This design was run with modified .lib files in place of the original ASAP7 PDK's. Gate delays, capacitances and power were changed (see the excerpt below), so these are not the results of the original ASAP7. The PDK's .lef, .gds and wire RC files are unchanged.

**src/rtl/pc_pkg.sv**
```systemverilog
// Shared types and defaults for the fetch-stage program-counter unit.
package pc_pkg;

  typedef enum logic [2:0] {
    PC_SRC_SEQ    = 3'd0,
    PC_SRC_JALR   = 3'd1,
    PC_SRC_BRANCH = 3'd2,
    PC_SRC_JAL    = 3'd3,
    PC_SRC_MTVEC  = 3'd4,
    PC_SRC_MEPC   = 3'd5
  } pc_src_e;

  localparam logic [31:0] DEFAULT_RESET_VECTOR = 32'h0000_0000;
  localparam int          DEFAULT_INCR         = 4;

  // Encodings 6 and 7 are reserved and behave as sequential fetch.
  function automatic pc_src_e decode_src(input logic [2:0] raw);
    pc_src_e src;
    case (raw)
      3'd1:    src = PC_SRC_JALR;
      3'd2:    src = PC_SRC_BRANCH;
      3'd3:    src = PC_SRC_JAL;
      3'd4:    src = PC_SRC_MTVEC;
      3'd5:    src = PC_SRC_MEPC;
      default: src = PC_SRC_SEQ;
    endcase
    return src;
  endfunction

endpackage

```
**src/rtl/pc_next_mux.sv**
```systemverilog
// Next-PC selection with trap priority, pending fallback and alignment masking.
module pc_next_mux
  import pc_pkg::*;
#(
  parameter int XLEN   = 32,
  parameter int IALIGN = 4
) (
  input  pc_src_e          src,
  input  logic             trap,
  input  logic             pend_valid,
  input  logic [XLEN-1:0]  pend_target,
  input  logic [XLEN-1:0]  seq_target,
  input  logic [XLEN-1:0]  jalr,
  input  logic [XLEN-1:0]  branch,
  input  logic [XLEN-1:0]  jal,
  input  logic [XLEN-1:0]  mtvec,
  input  logic [XLEN-1:0]  mepc,
  output logic [XLEN-1:0]  target,
  output logic             redirect,
  output logic             misaligned
);

  localparam int ALIGN_BITS = (IALIGN == 2) ? 1 : 2;
  localparam logic [XLEN-1:0] LOW_MASK  = {{(XLEN-ALIGN_BITS){1'b0}}, {ALIGN_BITS{1'b1}}};
  localparam logic [XLEN-1:0] BIT0_MASK = {{(XLEN-1){1'b0}}, 1'b1};

  // Priority select: trap, explicit redirect, held redirect, then sequential.
  always_comb begin
    target     = seq_target;
    redirect   = 1'b0;
    misaligned = 1'b0;
    if (trap) begin
      target   = mtvec & ~LOW_MASK;
      redirect = 1'b1;
    end else begin
      case (src)
        PC_SRC_JALR: begin
          target     = jalr & ~BIT0_MASK;
          redirect   = 1'b1;
          misaligned = |(jalr & ~BIT0_MASK & LOW_MASK);
        end
        PC_SRC_BRANCH: begin
          target     = branch;
          redirect   = 1'b1;
          misaligned = |(branch & LOW_MASK);
        end
        PC_SRC_JAL: begin
          target     = jal;
          redirect   = 1'b1;
          misaligned = |(jal & LOW_MASK);
        end
        PC_SRC_MTVEC: begin
          target   = mtvec & ~LOW_MASK;
          redirect = 1'b1;
        end
        PC_SRC_MEPC: begin
          target   = mepc & ~LOW_MASK;
          redirect = 1'b1;
        end
        default: begin
          if (pend_valid) begin
            target = pend_target;
          end else begin
            target = seq_target;
          end
        end
      endcase
    end
  end

endmodule

```
**src/rtl/pc_unit.sv**
```systemverilog
// Registered program counter with fetch handshake, held redirect and
// misaligned-target reporting.
module pc_unit
  import pc_pkg::*;
#(
  parameter int              XLEN         = 32,
  parameter logic [XLEN-1:0] RESET_VECTOR = XLEN'(DEFAULT_RESET_VECTOR),
  parameter int              IALIGN       = 4,
  parameter int              INCR         = DEFAULT_INCR
) (
  input  logic             clk,
  input  logic             rst_n,
  input  logic             pc_write,
  input  logic [2:0]       pc_source,
  input  logic [XLEN-1:0]  jalr,
  input  logic [XLEN-1:0]  branch,
  input  logic [XLEN-1:0]  jal,
  input  logic [XLEN-1:0]  mtvec,
  input  logic [XLEN-1:0]  mepc,
  input  logic             trap,
  input  logic             fetch_ready,
  output logic [XLEN-1:0]  pc,
  output logic [XLEN-1:0]  pc_plus_incr,
  output logic             fetch_valid,
  output logic             misalign,
  output logic [XLEN-1:0]  misalign_addr
);

  logic [XLEN-1:0] pc_r;
  logic [XLEN-1:0] pend_target_r;
  logic            pend_valid_r;
  logic            fetch_valid_r;
  logic            misalign_r;
  logic [XLEN-1:0] misalign_addr_r;

  logic [XLEN-1:0] target_s;
  logic            redirect_s;
  logic            misaligned_s;
  logic            adv_s;

  assign adv_s        = pc_write & fetch_valid_r & fetch_ready;
  assign pc_plus_incr = pc_r + XLEN'(INCR);

  pc_next_mux #(
    .XLEN   (XLEN),
    .IALIGN (IALIGN)
  ) u_next_mux (
    .src         (decode_src(pc_source)),
    .trap        (trap),
    .pend_valid  (pend_valid_r),
    .pend_target (pend_target_r),
    .seq_target  (pc_plus_incr),
    .jalr        (jalr),
    .branch      (branch),
    .jal         (jal),
    .mtvec       (mtvec),
    .mepc        (mepc),
    .target      (target_s),
    .redirect    (redirect_s),
    .misaligned  (misaligned_s)
  );

  // PC, pending redirect and misalignment report registers.
  always_ff @(posedge clk or negedge rst_n) begin
    if (!rst_n) begin
      pc_r            <= RESET_VECTOR;
      pend_target_r   <= {XLEN{1'b0}};
      pend_valid_r    <= 1'b0;
      fetch_valid_r   <= 1'b0;
      misalign_r      <= 1'b0;
      misalign_addr_r <= {XLEN{1'b0}};
    end else begin
      fetch_valid_r <= 1'b1;
      misalign_r    <= misaligned_s;
      if (misaligned_s) begin
        // A bad target is dropped outright and also cancels any held redirect.
        misalign_addr_r <= target_s;
        pend_valid_r    <= 1'b0;
      end else if (adv_s) begin
        pc_r         <= target_s;
        pend_valid_r <= 1'b0;
      end else if (redirect_s) begin
        pend_target_r <= target_s;
        pend_valid_r  <= 1'b1;
      end else begin
        pend_valid_r <= pend_valid_r;
      end
    end
  end

  assign pc            = pc_r;
  assign fetch_valid   = fetch_valid_r;
  assign misalign      = misalign_r;
  assign misalign_addr = misalign_addr_r;

endmodule

```
**config.mk**
```make
export PLATFORM = asap7
export DESIGN_NAME = pc_unit
export DESIGN_NICKNAME = d
export VERILOG_FILES = /design/src/rtl/pc_pkg.sv /design/src/rtl/pc_next_mux.sv /design/src/rtl/pc_unit.sv
export SDC_FILE = /design/constraint.sdc
export NUM_CORES = 1
export LEC_CHECK = 0
export ABC_AREA = 1
export BUFFER_PORTS_ARGS = -buffer_cell BUFx4_ASAP7_75t_R
export CAP_MARGIN = 25
export CELL_PAD_IN_SITES_DETAIL_PLACEMENT = 0
export CELL_PAD_IN_SITES_GLOBAL_PLACEMENT = 1
export CORE_UTILIZATION = 40
export CORNER = TC
export DETAILED_ROUTE_END_ITERATION = 12
export PLACE_DENSITY_LB_ADDON = 0.25
export SYNTH_ARGS = -nofsm -noshare
export SYNTH_HDL_FRONTEND = slang
export SYNTH_HIERARCHICAL = 1
export SYNTH_MINIMUM_KEEP_SIZE = 0
export SYNTH_SLANG_ARGS = --single-unit
export TC_NLDM_LIB_FILES = /design/modified/asap7sc7p5t_AO_RVT_TT_nldm_211120.lib /design/modified/asap7sc7p5t_INVBUF_RVT_TT_nldm_220122.lib /design/modified/asap7sc7p5t_OA_RVT_TT_nldm_211120.lib /design/modified/asap7sc7p5t_SIMPLE_RVT_TT_nldm_211120.lib /design/modified/asap7sc7p5t_SEQ_RVT_TT_nldm_220123.lib
```
**constraint.sdc**
```tcl
# times in ps, capacitances in fF
create_clock -name clk -period 825 [get_ports clk]
set_input_delay 41.25 -clock clk [delete_from_list [all_inputs] [get_ports clk]]
set_output_delay 41.25 -clock clk [all_outputs]
set_load 1 [all_outputs]
```
**asap7_excerpts/config.mk**
```make
# Some lines of asap7/config.mk
# A value set with ?= is a default, which the design's own settings replace.
export DONT_USE_CELLS          = *x1p*_ASAP7* *xp*_ASAP7*
export DONT_USE_CELLS          += SDF* ICG*
export IO_PLACER_H             ?= M4
export IO_PLACER_V             ?= M5
export PLACE_DENSITY ?= 0.60
export MIN_ROUTING_LAYER       ?= M2
export MIN_CLK_ROUTING_LAYER   ?= M4
export MAX_ROUTING_LAYER       ?= M7
```
**asap7_excerpts/tech.lef**
```lef
# Some lines of asap7/lef/asap7_tech_1x_201209.lef
LAYER M2
  TYPE ROUTING ;
  DIRECTION HORIZONTAL ;
  WIDTH 0.018 ;
  PITCH 0.045 0.036 ;
END M2
LAYER M3
  TYPE ROUTING ;
  DIRECTION VERTICAL ;
  PITCH 0.036 ;
  WIDTH 0.018 ;
END M3
LAYER M4
  TYPE ROUTING ;
  DIRECTION HORIZONTAL ;
  PITCH 0.048 ;
  WIDTH 0.024 ;
END M4
LAYER M5
  TYPE ROUTING ;
  DIRECTION VERTICAL ;
  PITCH 0.048 ;
  WIDTH 0.024 ;
END M5
LAYER M6
  TYPE ROUTING ;
  DIRECTION HORIZONTAL ;
  PITCH 0.064 ;
  WIDTH 0.032 ;
END M6
LAYER M7
  TYPE ROUTING ;
  DIRECTION VERTICAL ;
  PITCH 0.064 ;
  WIDTH 0.032 ;
  TYPE ROUTING ;
  DIRECTION VERTICAL ;
END M7
# Some lines of asap7/lef/asap7sc7p5t_28_R_1x_220121a.lef
SITE asap7sc7p5t
  CLASS CORE ;
  SIZE 0.054 BY 0.270 ;
END asap7sc7p5t
```
**asap7_excerpts/setRC.tcl**
```tcl
# Some lines of asap7/setRC.tcl
# kohm/um and fF/um, for estimates until the routed wires are extracted.
set_layer_rc -layer M2 -resistance 4.62311E-02 -capacitance 1.84542E-01
set_layer_rc -layer M3 -resistance 3.63251E-02 -capacitance 1.53955E-01
set_layer_rc -layer M4 -resistance 2.03083E-02 -capacitance 1.89434E-01
set_layer_rc -layer M5 -resistance 1.93005E-02 -capacitance 1.71593E-01
set_layer_rc -layer M6 -resistance 1.18619E-02 -capacitance 1.76146E-01
set_layer_rc -layer M7 -resistance 1.25311E-02 -capacitance 1.47030E-01
set_wire_rc -signal -resistance 3.23151E-02 -capacitance 1.73323E-01
set_wire_rc -clock -resistance 5.13971E-02 -capacitance 1.44549E-01
```
**asap7_excerpts/modified/cells.lib**
```liberty
/* modified .lib (not the original values) */
/* Excerpt of the modified library that the flow read. It holds, for a selection of cell families,
   the type with the most instances after synthesis (run 1). It also covers part of the worst setup
   path after synthesis (run 1). Delay tables are given for some arcs of that path, cut to the rows
   and columns near its slews and loads. Of an arc's conditions, only those that set its delay on
   the path are kept. Further tables are examples, with their first few index points only. All files
   have the units and conditions of the first. Other cells, attributes and tables are omitted. */
/* /design/modified/asap7sc7p5t_AO_RVT_TT_nldm_211120.lib (modified) */
library (asap7sc7p5t_AO_RVT_TT_nldm_211120) {
  delay_model : table_lookup;
  capacitive_load_unit (1,ff);
  leakage_power_unit : "1pW";
  time_unit : "1ps";
  voltage_unit : "1V";
  nom_voltage : 0.7;
  lu_table_template (delay_template_7x7_x1) {
    variable_1 : input_net_transition;
    variable_2 : total_output_net_capacitance;
  }
  cell (AO21x1_ASAP7_75t_R) {
    area : 0.08748;
    leakage_power () {
      value : 48.5332;
    }
    pin (Y) {
      direction : output;
      function : "(A1 * A2) + (B)";
      timing () {
        related_pin : "A2";
        timing_sense : positive_unate;
        timing_type : combinational;
        cell_rise (delay_template_7x7_x1) {
          index_1 ("10, 20");
          index_2 ("0.72, 1.44, 2.88");
          values ( \
            "24.9277, 29.4084, 37.5773", \
            "28.8634, 33.3278, 41.532" \
          );
        }
      }
    }
    pin (A1) {
      direction : input;
      capacitance : 0.656109;
    }
    pin (A2) {
      direction : input;
      capacitance : 0.672624;
    }
    pin (B) {
      direction : input;
      capacitance : 0.67347;
    }
  }
}
/* /design/modified/asap7sc7p5t_INVBUF_RVT_TT_nldm_220122.lib (modified) */
library (asap7sc7p5t_INVBUF_RVT_TT_nldm_211120) {
  lu_table_template (delay_template_7x7_x1) {
    variable_1 : input_net_transition;
    variable_2 : total_output_net_capacitance;
  }
  cell (BUFx2_ASAP7_75t_R) {
    area : 0.0729;
    leakage_power () {
      value : 79.1271;
    }
    pin (Y) {
      direction : output;
      function : "A";
      timing () {
        related_pin : "A";
        timing_sense : positive_unate;
        timing_type : combinational;
        cell_rise (delay_template_7x7_x1) {
          index_1 ("5, 10, 20");
          index_2 ("1.44, 2.88");
          values ( \
            "18.1674, 21.7244", \
            "20.0745, 23.5567", \
            "23.5402, 27.0459" \
          );
        }
      }
    }
    pin (A) {
      direction : input;
      capacitance : 0.598392;
    }
  }
  cell (INVx1_ASAP7_75t_R) {
    area : 0.04374;
    leakage_power () {
      value : 21.9983;
    }
    pin (Y) {
      direction : output;
      function : "!A";
      timing () {
        related_pin : "A";
        timing_sense : negative_unate;
        timing_type : combinational;
        cell_rise (delay_template_7x7_x1) {
          index_1 ("5, 10");
          index_2 ("0.72, 1.44");
          values ( \
            "7.18344, 10.2349", \
            "9.04733, 12.0805" \
          );
        }
      }
    }
    pin (A) {
      direction : input;
      capacitance : 0.526939;
    }
  }
}
/* /design/modified/asap7sc7p5t_SIMPLE_RVT_TT_nldm_211120.lib (modified) */
library (asap7sc7p5t_SIMPLE_RVT_TT_nldm_211120) {
  lu_table_template (delay_template_7x7_x1) {
    variable_1 : input_net_transition;
    variable_2 : total_output_net_capacitance;
  }
  power_lut_template (power_template_7x7_x1) {
    variable_1 : input_transition_time;
    variable_2 : total_output_net_capacitance;
  }
  cell (AND2x2_ASAP7_75t_R) {
    area : 0.08748;
    leakage_power () {
      value : 86.8759;
    }
    pin (Y) {
      direction : output;
      function : "(A * B)";
      timing () {
        related_pin : "A";
        timing_sense : positive_unate;
        timing_type : combinational;
        cell_rise (delay_template_7x7_x1) {
          index_1 ("5, 10, 20");
          index_2 ("1.44, 2.88");
          values ( \
            "23.3497, 27.6554", \
            "24.8052, 29.0979", \
            "27.5792, 31.8645" \
          );
        }
      }
    }
    pin (A) {
      direction : input;
      capacitance : 0.623491;
    }
    pin (B) {
      direction : input;
      capacitance : 0.678955;
    }
  }
  cell (NAND2x1_ASAP7_75t_R) {
    area : 0.08748;
    leakage_power () {
      value : 65.6896;
    }
    pin (Y) {
      direction : output;
      function : "(!A) + (!B)";
      timing () {
        related_pin : "A";
        timing_sense : negative_unate;
        timing_type : combinational;
        cell_rise (delay_template_7x7_x1) {
          index_1 ("20, 40");
          index_2 ("1.44, 2.88");
          values ( \
            "18.3794, 24.0963", \
            "24.8139, 31.5023" \
          );
        }
      }
      timing () {
        related_pin : "B";
        timing_sense : negative_unate;
        timing_type : combinational;
        cell_fall (delay_template_7x7_x1) {
          index_1 ("10, 20, 40");
          index_2 ("1.44, 2.88");
          values ( \
            "10.069, 14.1262", \
            "12.8466, 17.3908", \
            "16.5612, 22.7038" \
          );
        }
      }
      internal_power () {
        related_pin : "B";
        rise_power (power_template_7x7_x1) {
          index_1 ("5, 10");
          index_2 ("0.72, 1.44, 2.88");
          values ( \
            "0.155116, 0.161286, 0.166284", \
            "0.149014, 0.153848, 0.15944" \
          );
        }
      }
    }
    pin (A) {
      direction : input;
      capacitance : 1.01989;
    }
    pin (B) {
      direction : input;
      capacitance : 1.02004;
    }
  }
  cell (NOR2x1_ASAP7_75t_R) {
    area : 0.08748;
    leakage_power () {
      value : 62.3677;
    }
    pin (Y) {
      direction : output;
      function : "(!A * !B)";
      timing () {
        related_pin : "A";
        timing_sense : negative_unate;
        timing_type : combinational;
        cell_fall (delay_template_7x7_x1) {
          index_1 ("20, 40, 80, 160");
          index_2 ("2.88, 5.76, 11.52");
          values ( \
            "20.6583, 29.7437, 47.859", \
            "27.2231, 36.6511, 55.0776", \
            "36.6644, 49.308, 69.1491", \
            "49.7265, 67.0331, 93.2736" \
          );
        }
      }
      timing () {
        related_pin : "B";
        timing_sense : negative_unate;
        timing_type : combinational;
        cell_fall (delay_template_7x7_x1) {
          index_1 ("20, 40, 80");
          index_2 ("0.72, 1.44, 2.88");
          values ( \
            "11.3316, 14.3891, 19.271", \
            "14.82, 18.9872, 25.4182", \
            "19.5827, 25.1817, 34.0513" \
          );
        }
      }
      internal_power () {
        related_pin : "B";
        rise_power (power_template_7x7_x1) {
          index_1 ("5, 10, 20");
          index_2 ("0.72, 1.44");
          values ( \
            "0.207554, 0.211621", \
            "0.200973, 0.207232", \
            "0.196455, 0.199791" \
          );
        }
      }
    }
    pin (A) {
      direction : input;
      capacitance : 1.05143;
    }
    pin (B) {
      direction : input;
      capacitance : 1.06804;
    }
  }
  cell (OR3x1_ASAP7_75t_R) {
    area : 0.08748;
    leakage_power () {
      value : 79.0292;
    }
    pin (Y) {
      direction : output;
      function : "(A) + (B) + (C)";
      timing () {
        related_pin : "A";
        timing_sense : positive_unate;
        timing_type : combinational;
        cell_rise (delay_template_7x7_x1) {
          index_1 ("5, 10");
          index_2 ("0.72, 1.44, 2.88");
          values ( \
            "21.2875, 26.184, 35.4891", \
            "23.9686, 28.8558, 38.1757" \
          );
        }
      }
    }
    pin (A) {
      direction : input;
      capacitance : 0.709811;
    }
    pin (B) {
      direction : input;
      capacitance : 0.663674;
    }
    pin (C) {
      direction : input;
      capacitance : 0.664018;
    }
  }
  cell (TIEHIx1_ASAP7_75t_R) {
    area : 0.04374;
    leakage_power () {
      value : 0.640088;
    }
    pin (H) {
      direction : output;
      function : "1";
    }
  }
  cell (XOR2x2_ASAP7_75t_R) {
    area : 0.16038;
    leakage_power () {
      value : 98.1109;
    }
    pin (Y) {
      direction : output;
      function : "(A * !B) + (!A * B)";
      timing () {
        related_pin : "A";
        timing_sense : negative_unate;
        timing_type : combinational;
        when : "B";
        cell_rise (delay_template_7x7_x1) {
          index_1 ("5, 10, 20");
          index_2 ("1.44, 2.88");
          values ( \
            "38.9213, 43.5335", \
            "40.8957, 45.4996", \
            "44.8355, 49.3903" \
          );
        }
      }
    }
    pin (A) {
      direction : input;
      capacitance : 0.79192;
    }
    pin (B) {
      direction : input;
      capacitance : 0.835947;
    }
  }
}
/* /design/modified/asap7sc7p5t_SEQ_RVT_TT_nldm_220123.lib (modified) */
library (asap7sc7p5t_SEQ_RVT_TT_nldm_220123) {
  lu_table_template (delay_template_7x7) {
    variable_1 : input_net_transition;
    variable_2 : total_output_net_capacitance;
  }
  power_lut_template (passive_power_template_7x1) {
    variable_1 : input_transition_time;
  }
  cell (DFFASRHQNx1_ASAP7_75t_R) {
    area : 0.37908;
    leakage_power () {
      value : 158.705;
    }
    pin (QN) {
      direction : output;
      function : "IQN";
      timing () {
        related_pin : "CLK";
        timing_sense : non_unate;
        timing_type : rising_edge;
        cell_rise (delay_template_7x7) {
          index_1 ("5, 10");
          index_2 ("2.88, 5.76, 11.52");
          values ( \
            "112.453, 136.858, 178.86", \
            "115.444, 139.85, 181.852" \
          );
        }
      }
    }
    pin (CLK) {
      direction : input;
      capacitance : 0.472157;
      internal_power () {
        when : "(!D * !RESETN * !SETN * !QN)";
        rise_power (passive_power_template_7x1) {
          index_1 ("5, 10");
          values ( \
            "0.218951, 0.216569" \
          );
        }
      }
    }
    pin (D) {
      direction : input;
      capacitance : 0.572913;
    }
    pin (RESETN) {
      direction : input;
      capacitance : 0.754586;
    }
    pin (SETN) {
      direction : input;
      capacitance : 1.10104;
    }
    ff (IQN,IQNN) {
      clear : "!SETN";
      clocked_on : "CLK";
      next_state : "!D";
      preset : "!RESETN";
    }
  }
}
```
(results with the modified .lib)
### The excerpt's cells in the synthesized netlist (run 1)

Cells by type
* NAND2x1: number 264, total area 23.095 µm²
* NOR2x1: number 247, total area 21.608 µm²
* INVx1: number 201, total area 8.792 µm²
* DFFASRHQNx1: number 99, total area 37.529 µm²
* AO21x1: number 68, total area 5.949 µm²
* XOR2x2: number 29, total area 4.651 µm²
* BUFx2: number 21, total area 1.531 µm²
* AND2x2: number 4, total area 0.350 µm²
* OR3x1: number 1, total area 0.087 µm²
* TIEHIx1: number 1, total area 0.044 µm²
* types not in the excerpt (14): number 269, total area 37.164 µm²
* all cells: number 1204, total area 140.799 µm²

### Worst setup path after synthesis (run 1), arc by arc

No wires, ideal clock.

* path kind: register -> register
* clock arrival at the launching flip-flop: 0.0 ps

Arc by arc
* DFFASRHQNx1: pins CLK to QN, transitions rise to rise, input transition 0.0 ps, fanout 6, load 5.29 fF, cell delay 129.9 ps, output arrival 129.9 ps
* NOR2x1: pins A to Y, transitions rise to fall, input transition 102.7 ps, fanout 3, load 3.71 fF, cell delay 44.4 ps, output arrival 174.3 ps
* NAND2x1: pins B to Y, transitions fall to rise, input transition 48.3 ps, fanout 2, load 1.73 fF, cell delay 25.3 ps, output arrival 199.6 ps
* NOR2x1: pins A to Y, transitions rise to fall, input transition 28.0 ps, fanout 5, load 5.00 fF, cell delay 30.1 ps, output arrival 229.7 ps
* NAND2x1: pins A to Y, transitions fall to rise, input transition 39.8 ps, fanout 2, load 1.79 fF, cell delay 26.4 ps, output arrival 256.1 ps
* NOR2x1: pins B to Y, transitions rise to fall, input transition 28.5 ps, fanout 1, load 0.79 fF, cell delay 13.2 ps, output arrival 269.2 ps
* XOR2x2: pins A to Y, transitions fall to rise, input transition 13.3 ps, fanout 2, load 2.02 fF, cell delay 44.0 ps, output arrival 313.3 ps
* NAND2x1: pins A to Y, transitions rise to fall, input transition 18.7 ps, fanout 1, load 1.02 fF, cell delay 11.2 ps, output arrival 324.5 ps
* NAND2x1: pins B to Y, transitions fall to rise, input transition 15.8 ps, fanout 1, load 1.02 fF, cell delay 13.1 ps, output arrival 337.5 ps
* NAND2x1: pins A to Y, transitions rise to fall, input transition 16.6 ps, fanout 1, load 1.18 fF, cell delay 11.3 ps, output arrival 348.9 ps
* NAND3x1: pins C to Y, transitions fall to rise, input transition 15.2 ps, fanout 1, load 1.02 fF, cell delay 18.8 ps, output arrival 367.7 ps
* NAND2x1: pins B to Y, transitions rise to fall, input transition 22.0 ps, fanout 1, load 2.10 fF, cell delay 15.4 ps, output arrival 383.0 ps
* NAND2x2: pins B to Y, transitions fall to rise, input transition 21.3 ps, fanout 3, load 2.35 fF, cell delay 15.7 ps, output arrival 398.7 ps
* AO21x1: pins A2 to Y, transitions rise to rise, input transition 18.4 ps, fanout 1, load 0.57 fF, cell delay 27.3 ps, output arrival 426.0 ps

* data arrival time: 426.0 ps
* data required time: 785.4 ps
* setup slack: 359.4 ps

(results with the modified .lib)
==> results_dict.tcl, run 1 <==
set metrics [dict create \
    dp_cells 1652 \
    crit_required_ps 869 \
    cts_tree "built" \
    cts_resized 0 \
    setup_viol 0 \
    finalSetupTns_ps 0 \
    routedWlPerCell_um 1.98 \
    grt_pass1_vias 9882 \
    endpoint_kind "register" \
    ir_worst_vdd_uv 1080 \
    start_util 0.404 \
    powerDensity_mw_per_mm2 3320 \
    syn_to_final_growth_pct 22.4 \
    first_iter_violations 122 \
    drt-pass1-iter-count 4 \
    gp_congestion 0.559 \
    track_usage 0.0931 \
    cts_made_buffers 9 \
    clk_pin_slew_worst_paths_ps 33 \
    rsz0062_at_grt "no" \
    worstPathArrival_ps 620 \
    row_count 69 \
    slew_viol_final 0 \
    drv_cap 0 \
    min_period_over_period 0.699 \
    pre_cts_ws_ps 170 \
    avgViaCountPerCell 5.98 \
    globalRoute.totalOverflow 0 \
    p_total_mw 0.572 \
    clock-root-buffer "BUFx4" \
    min_period_ps 576 \
    synth_cell_types 24 \
    core_sq_um 348 \
    portBuffers 260 \
    vias 9990 \
    rr_worst_depth 9 \
    grt_max_degree 52 \
    clk_path_buf_depth 2 \
    m2_length_mm 1.29 \
    dp.final_hpwl_mm 2.61 \
    holdWs_ps 6.05 \
    status "complete, no violations" \
    postRouteAntennaNets 0 \
    grt_pass1_wl_mm 5.02 \
    max-slew-margin-rel 0.134 \
    path_class "in2reg" \
    crit_path_start_kind "input port" \
    dieArea_sq_um 431 \
    ys_seq_area_frac 0.267 \
    cts_sinks 99 \
    avgSynthCellArea_sq_um 0.117 \
    die_w_um 20.8 \
    drive_gt1_frac 0.299 \
    final_nets 1696 \
    p_leak_nw 74.4 \
    final_cells 1671 \
    design_area_sq_um 172 \
    yosysWarnings 33 \
    post-cts-setup-buffers 0 \
    hold_path_class "in2reg" \
    placed_area_sq_um 170 \
    dr_wl_m4_um 272 \
    finalWorstSetupSlack_ps 249 \
    synth_seq_cells 99 \
    wl_m3_mm 1.55 \
    drcViolationCount 0 \
    final_core_util 0.495 \
    hold_viol_final 0 \
    clk_latency_ps 75 \
    worstMarginPinSlew_ps 277 \
    syn_inst 1204 \
    syn_area_sq_um 141 \
    fmax_ghz 1.73 \
    antennaDiodeCount 0 \
    wl_mm 3.30 \
    die-height_um 20.8 \
    h-tree-depth 3 \
    worstPathMaxFanout 34 \
    whs_path_depth 5 \
    skew_ps 6.08 \
    ios 266 \
]
power by group:
group / total, mW / switching [mW] / internal [mW] / leakage (nW)
Sequential: 0.168 / 0.0342 / 0.134 / 9.11
Clock: 0.0894 / 0.0509 / 0.0385 / 1.38
Combinational: 0.315 / 0.170 / 0.144 / 64.0
Total: 0.572 / 0.256 / 0.317 / 74.4
registers in the layout, indices dropped and copies added, names as in the netlist:
name / flops
misalign_addr: 32
misalign: 1
pend_target_r: 32
pend_valid_r: 1
fetch_valid: 1
pc: 32
cells in the final DEF (no fill, tap or decap):
master and instances:
BUFx8 2, NAND3x1 35, NAND2x1 264, NOR3x1 60
BUFx10 2, BUFx6f 1, INVx8 1, DFFASRHQNx1 99
XOR2x2 29, AOI21x1 1, NAND3x2 1, INVx6 1
TIEHIx1 100, NOR2x1 247, AND3x4 1, AO21x1 68
AND2x2 4, INVx1 199, INVx3 2, BUFx3 10
INVx4 1, BUFx4 269, NOR2x2 2, OR3x1 1
BUFx2 3, INVx2 35, NAND2x2 95
synth_stat cells:
library cell | instances | area share
NAND2x1 | 264 | 0.16
NOR2x1 | 247 | 0.15
INVx1 | 201 | 0.062
DFFASRHQNx1 | 99 | 0.27
NAND2x2 | 95 | 0.098
AO21x1 | 68 | 0.042
NOR3x1 | 60 | 0.068
NAND3x1 | 35 | 0.040
INVx2 | 32 | 0.013
XOR2x2 | 29 | 0.033
BUFx2 | 21 | 0.011
BUFx3 | 18 | 0.011
BUFx6f | 14 | 0.014
AND2x2 | 4 | 0.0025
BUFx12f | 4 | 0.0075
BUFx4f | 3 | 0.0025
INVx3 | 2 | 0.0010
NOR2x2 | 2 | 0.0021
AND3x4 | 1 | 0.0014
AOI21x1 | 1 | 0.00083
INVx8 | 1 | 0.0010
NAND3x2 | 1 | 0.0021
OR3x1 | 1 | 0.00062
TIEHIx1 | 1 | 0.00031
worst max-delay path: stages:
cell and delay [ps]:
BUFx4 23, INVx1 9, AO21x1 23, INVx2 68, NOR2x1 30, NAND2x1 20
NAND2x2 87, INVx1 43, NOR2x1 23, INVx1 15, AND3x4 74, INVx8 72
NAND2x2 23, NAND2x2 14
area by class of cell:
class	instances	area, sq um
clock inverters	3	0.248
tie cells	100	4.37
well taps	138	4.02
flip-flops and latches	99	37.5
inverters	236	11.0
multi-input cells	808	85.7
clock buffers	13	1.68
repair buffers	274	27.8
fillers	2080	176
per-layer routing:
layer / vias to the layer above / track usage / part of all wire
M7: - / 0 / 0
M6: 0 / 0 / 0
M5: 4 / 0.0307 / 0.057
M4: 187 / 0.0336 / 0.082
M3: 497 / 0.186 / 0.47
M2: 5270 / 0.204 / 0.39
M1: 4032 / - / -
logic make-up (layout without fill, tap and decap cells):
logic type / count (synthesis) / in the layout / share of synthesized area
flops: 99 / 99 / 0.267
compound gates: 69 / 69 / 0.0431
other cells: 1 / 100 / 0.000311
buf+inv: 296 / 526 / 0.124
xor+xnor: 29 / 29 / 0.0330
simple gates: 710 / 710 / 0.533
worst paths after layout:
path | from | to | slack, ps
min in group asynchronous | rst_n | fetch_valid | 7
max in group asynchronous | rst_n | pc[15] | 729
min | mtvec[12] | pend_target_r[12] | 6
max reg2reg | pend_valid_r | pc[20] | 272
min reg2reg | pend_target_r[0] | pend_target_r[0] | 100
max | pc_source[0] | pend_target_r[19] | 249
repair_timing:
item | in CTS | in global routing
hold buffers | 3 | 0
hold endpoints to repair | 49 | 0
endpoints found under the setup margin | 0 | 0
(Power assumes the default switching activity.)
==> run 2, diff against run 1 <==
==> constraint.sdc (replaced) <==
# times in ps, capacitances in fF
create_clock -name clk -period 580 [get_ports clk]
set_input_delay 29 -clock clk [delete_from_list [all_inputs] [get_ports clk]]
set_output_delay 29 -clock clk [all_outputs]
set_load 1 [all_outputs]
(results with the modified .lib)
==> run 2 against run 1 <==
Routed wire length up 2.1%. Power increased by 44%. Sequential power rose by 42%. Critical path depth decreased by 1. Cell area rose by 2.1%. Final cell count rose by 2.6%. Hold slack improved by 3.7 ps. First-iteration DRC count increased by 45%. Via count up 1.4%.
==> results_dict.tcl, run 2 (same netlist as run 1, synthesis figures left out) <==
set metrics [dict create \
    wl_mm 3.37 \
    status "complete, no violations" \
    min_period_over_period 0.878 \
    clk_pin_slew_worst_paths_ps 32 \
    drive_gt1_frac 0.318 \
    skew_ps 5.81 \
    placed_area_sq_um 171 \
    globalRoute.totalOverflow 0 \
    portBuffers 260 \
    rr_worst_depth 13 \
    cts_made_buffers 9 \
    worstMarginPinSlew_ps 208 \
    design_area_sq_um 176 \
    hold_viol_final 0 \
    hold_path_class "in2async" \
    row_count 69 \
    nFillCells 2053 \
    vias 10100 \
    avgViaCountPerCell 5.91 \
    max-slew-margin-rel 0.349 \
    antennaDiodeCount 0 \
    syn_to_final_growth_pct 25.0 \
    rsz0062_at_grt "no" \
    ios 266 \
    min_period_ps 509 \
    grt_pass1_wl_mm 5.18 \
    track_usage 0.0961 \
    cts_tree "built" \
    dr_wl_m4_um 283 \
    finalSetupTns_ps 0 \
    clk_latency_ps 74 \
    postRouteAntennaNets 0 \
    grt_pass1_vias 10100 \
    grt_max_degree 73 \
    slew_viol_final 0 \
    crit_path_start_kind "register" \
    gp_congestion 0.566 \
    setup_viol 0 \
    final_core_util 0.506 \
    endpoint_kind "register" \
    h-tree-depth 3 \
    path_class "reg2reg" \
    die_w_um 20.8 \
    worstPathMaxFanout 5 \
    post-cts-setup-buffers 0 \
    ir_worst_vdd_uv 1380 \
    clk_path_buf_depth 2 \
    first_iter_violations 177 \
    wl_m3_mm 1.65 \
    cts_sinks 99 \
    crit_required_ps 625 \
    p_leak_nw 76.9 \
    die-height_um 20.8 \
    drt-pass1-iter-count 4 \
    dp.final_hpwl_mm 2.66 \
    core_sq_um 348 \
    layout_common_cells "BUFx4, NAND2x1, NOR2x1" \
    start_util 0.404 \
    dieArea_sq_um 431 \
    layout.cells.most_common "BUFx4" \
    routedWlPerCell_um 1.97 \
    drv_cap 0 \
    powerDensity_mw_per_mm2 4670 \
    hold_buffers 33 \
    final_nets 1739 \
    worstPathArrival_ps 554 \
    drcViolationCount 0 \
    fmax_ghz 1.96 \
    m2_length_mm 1.29 \
    clock-root-buffer "BUFx4" \
]
[run 2: per-layer routing]
metal,global-route usage,vias to the layer above,part of all wire
M4,0.0336,176,0.084
M7,0,-,0
M3,0.198,468,0.49
M5,0.0266,0,0.047
M2,0.210,5372,0.38
M1,-,4118,-
M6,0,0,0
[run 2: critical path, cell delays in order, from the launching register on]
cell,delay (ps)
DFFASRHQNx1,148
NOR2x1,33
NAND2x2,28
NOR2x1,23
NAND2x1,38
NOR2x1,21
XOR2x2,46
NAND2x1,12
NAND2x1,22
NAND2x1,13
NAND3x1,26
NAND2x1,16
NAND2x2,20
AO21x1,31
[run 2: through the flow]
| stage | setup slack [ps] | instances | power (mW) | hold WS [ps] |
|---|---|---|---|---|
| after floorplan | 114 | 1303 | 0.546 | -7.61 |
| after global placement | 77.4 | 1663 | 0.696 | 45.7 |
| after detailed placement | 70.2 | 1663 | 0.698 | 45.9 |
| after CTS | 71.4 | 1712 | 0.829 | 0.0522 |
| after global routing | 45.1 | 1714 | 0.858 | 2.95 |
| final | 70.7 | 1714 | 0.822 | 9.71 |
[run 2: where the power goes]
| part | internal [mW] | leakage [nW] | total [mW] | switching (mW) |
|---|---|---|---|---|
| logic | 0.210 | 66.4 | 0.456 | 0.246 |
| clock network | 0.0576 | 1.38 | 0.127 | 0.0692 |
| registers | 0.191 | 9.11 | 0.238 | 0.0480 |
[run 2: final timing paths]
check / start / to / slack (ps)
worst min-delay path: rst_n / misalign / 10
worst max-delay path: pc[5] / misalign_addr[31] / 71
max in group asynchronous: rst_n / pc[20] / 494
worst max register to register: pc[5] / misalign_addr[31] / 71
worst min register to register: pend_target_r[0] / pend_target_r[0] / 100
min in group clk: pc_write / pend_valid_r / 10
[run 2: area by class of cell]
type	instances	area (sq um)	share of cell area
multi-input cells	808	85.7	0.487
inverters	236	11.0	0.0625
clock inverters	2	0.0875	0.000497
clock buffers	14	1.82	0.0104
flip-flops and latches	99	37.5	0.213
well taps	138	4.02	0.0229
tie cells	100	4.37	0.0249
repair buffers	317	31.4	0.178
==> run 3, diff against run 2 <==
--- a/config.mk
+++ b/config.mk
@@ -13,6 +13,8 @@
 export CORE_UTILIZATION = 40
 export CORNER = TC
 export DETAILED_ROUTE_END_ITERATION = 12
+export HOLD_SLACK_MARGIN = 3.0
+export MAX_ROUTING_LAYER = M5
 export PLACE_DENSITY_LB_ADDON = 0.25
 export SYNTH_ARGS = -nofsm -noshare
 export SYNTH_HDL_FRONTEND = slang
(results with the modified .lib)
==> run 3 against run 2 <==
Sequential share of layout area about the same. Cell area about the same. Core utilization about the same. Clock skew down 0.65 ps. Final cell count hardly changed. Routed wire length down 0.33%. Via count increased by 0.95%. Power up 0.12%. Clock-buffer cell count unchanged. First-iteration DRC count down 22%.
==> results_dict.tcl, run 3 (same netlist as run 1, synthesis figures left out) <==
set metrics [dict create \
    antennaDiodeCount 0 \
    routedWlPerCell_um 1.96 \
    dp.final_hpwl_mm 2.67 \
    reg2reg_from "pc[5]" \
    pwr-share-seq 0.290 \
    ios 266 \
    portBuffers 260 \
    path_class "reg2reg" \
    p_int_mw 0.460 \
    setup_viol 0 \
    fmax_ghz 1.97 \
    finalWorstSetupSlack_ps 72.0 \
    min_period_ps 508 \
    p_leak_nw 76.9 \
    final_core_util 0.505 \
    nFillCells 2086 \
    powerDensity_mw_per_mm2 4670 \
    clk_pin_slew_worst_paths_ps 32 \
    vias 10200 \
    die_w_um 20.8 \
    rr_worst_depth 13 \
    avgViaCountPerCell 5.97 \
    h-tree-depth 3 \
    r2r-end "misalign_addr[31]" \
    dp_cells 1663 \
    clk_path_buf_depth 2 \
    drcViolationCount 0 \
    pre_cts_ws_ps 71.6 \
    startpoint "pc[5]" \
    worstMarginPinSlew_ps 214 \
    cts_made_buffers 9 \
    layout.cells.most_common "BUFx4" \
    die-height_um 20.8 \
    design_area_sq_um 176 \
    syn_to_final_growth_pct 25.0 \
    grt_max_degree 73 \
    final_nets 1739 \
    core_sq_um 348 \
    p_total_mw 0.823 \
    wl_mm 3.36 \
    hold_path_class "in2reg" \
    ir_worst_vdd_uv 1510 \
    status "complete, no violations" \
    max-slew-margin-rel 0.331 \
    slew_viol_final 0 \
    layout_common_cells "BUFx4, NAND2x1, NOR2x1" \
    min_period_over_period 0.876 \
    finalSetupTns_ps 0 \
    final_cells 1713 \
    whs_path_depth 4 \
    placed_area_sq_um 171 \
    crit_required_ps 626 \
    skew_ps 5.17 \
    r2r_slack_ps 72 \
    grt_pass1_wl_mm 5.11 \
    hold_viol_final 0 \
    worstPathMaxFanout 5 \
    globalRoute.totalOverflow 0 \
    switching_share 0.441 \
    track_usage 0.123 \
    first_iter_violations 138 \
    drt-pass1-iter-count 4 \
    min_from "pc_write" \
    hold_end "pend_valid_r" \
    crit_path_start_kind "register" \
    grt_pass1_vias 10000 \
    clk_latency_ps 74 \
    worstPathArrival_ps 554 \
    clock-root-buffer "BUFx4" \
    p_sw_mw 0.363 \
    gp_congestion 0.630 \
    combPwrFrac 0.555 \
    start_util 0.404 \
    cts_sinks 99 \
    row_count 69 \
    dieArea_sq_um 431 \
    endpoint_kind "register" \
    drv_cap 0 \
    rsz0062_at_grt "no" \
    postRouteAntennaNets 0 \
    holdWs_ps 9.04 \
    clkPwrFrac 0.156 \
    drive_gt1_frac 0.318 \
    cts_tree "built" \
]
## run 3: how the worst max path moves through the flow
stage	to	cells after the start
global placement	misalign_addr[31]	13
detailed placement	misalign_addr[31]	13
finish	misalign_addr[31]	13
floorplan	misalign_addr[21]	13
global route	misalign_addr[31]	13
CTS	misalign_addr[31]	13
## run 3: cell type report
type                       instances  area, sq um  share of cell area
tap                              138         4.02              0.0229
clock inverter                     1       0.0437            0.000249
multi-input combinational        808         85.7               0.487
clock buffer                      14         1.85              0.0105
inverter                         236         11.0              0.0625
tie                              100         4.37              0.0249
timing repair buffer             317         31.4               0.178
sequential                        99         37.5               0.213
## run 3: per-layer routing
metal,vias to the layer above,wire (um),global-route usage
M1,4117,-,-
M2,5454,1300,0.208
M3,475,1640,0.197
M4,184,270,0.0318
M5,0,155,0.0247
M6,0,0,-
M7,-,0,-
## run 3: power by group through the flow
| stage | Clock [mW] | Combinational [mW] | Sequential (mW) |
|---|---|---|---|
| floorplan | 0 | 0.312 | 0.235 |
| global placement | 0 | 0.453 | 0.243 |
| detailed placement | 0 | 0.455 | 0.243 |
| CTS | 0.129 | 0.462 | 0.239 |
| global route | 0.135 | 0.481 | 0.242 |
| finish | 0.128 | 0.456 | 0.238 |
## run 3: timing repair
action,4_1_cts,5_1_grt
hold buffers,35,0
setup buffers,0,0
endpoints found under the hold margin,160,0
setup endpoints to repair,0,0
## run 3: critical path, cell delays in order (launching register included)
cell and delay [ps]:
DFFASRHQNx1 148, NOR2x1 33, NAND2x2 28, NOR2x1 24, NAND2x1 38, NOR2x1 22
XOR2x2 46, NAND2x1 12, NAND2x1 21, NAND2x1 13, NAND3x1 26, NAND2x1 17
NAND2x2 20, AO21x1 30
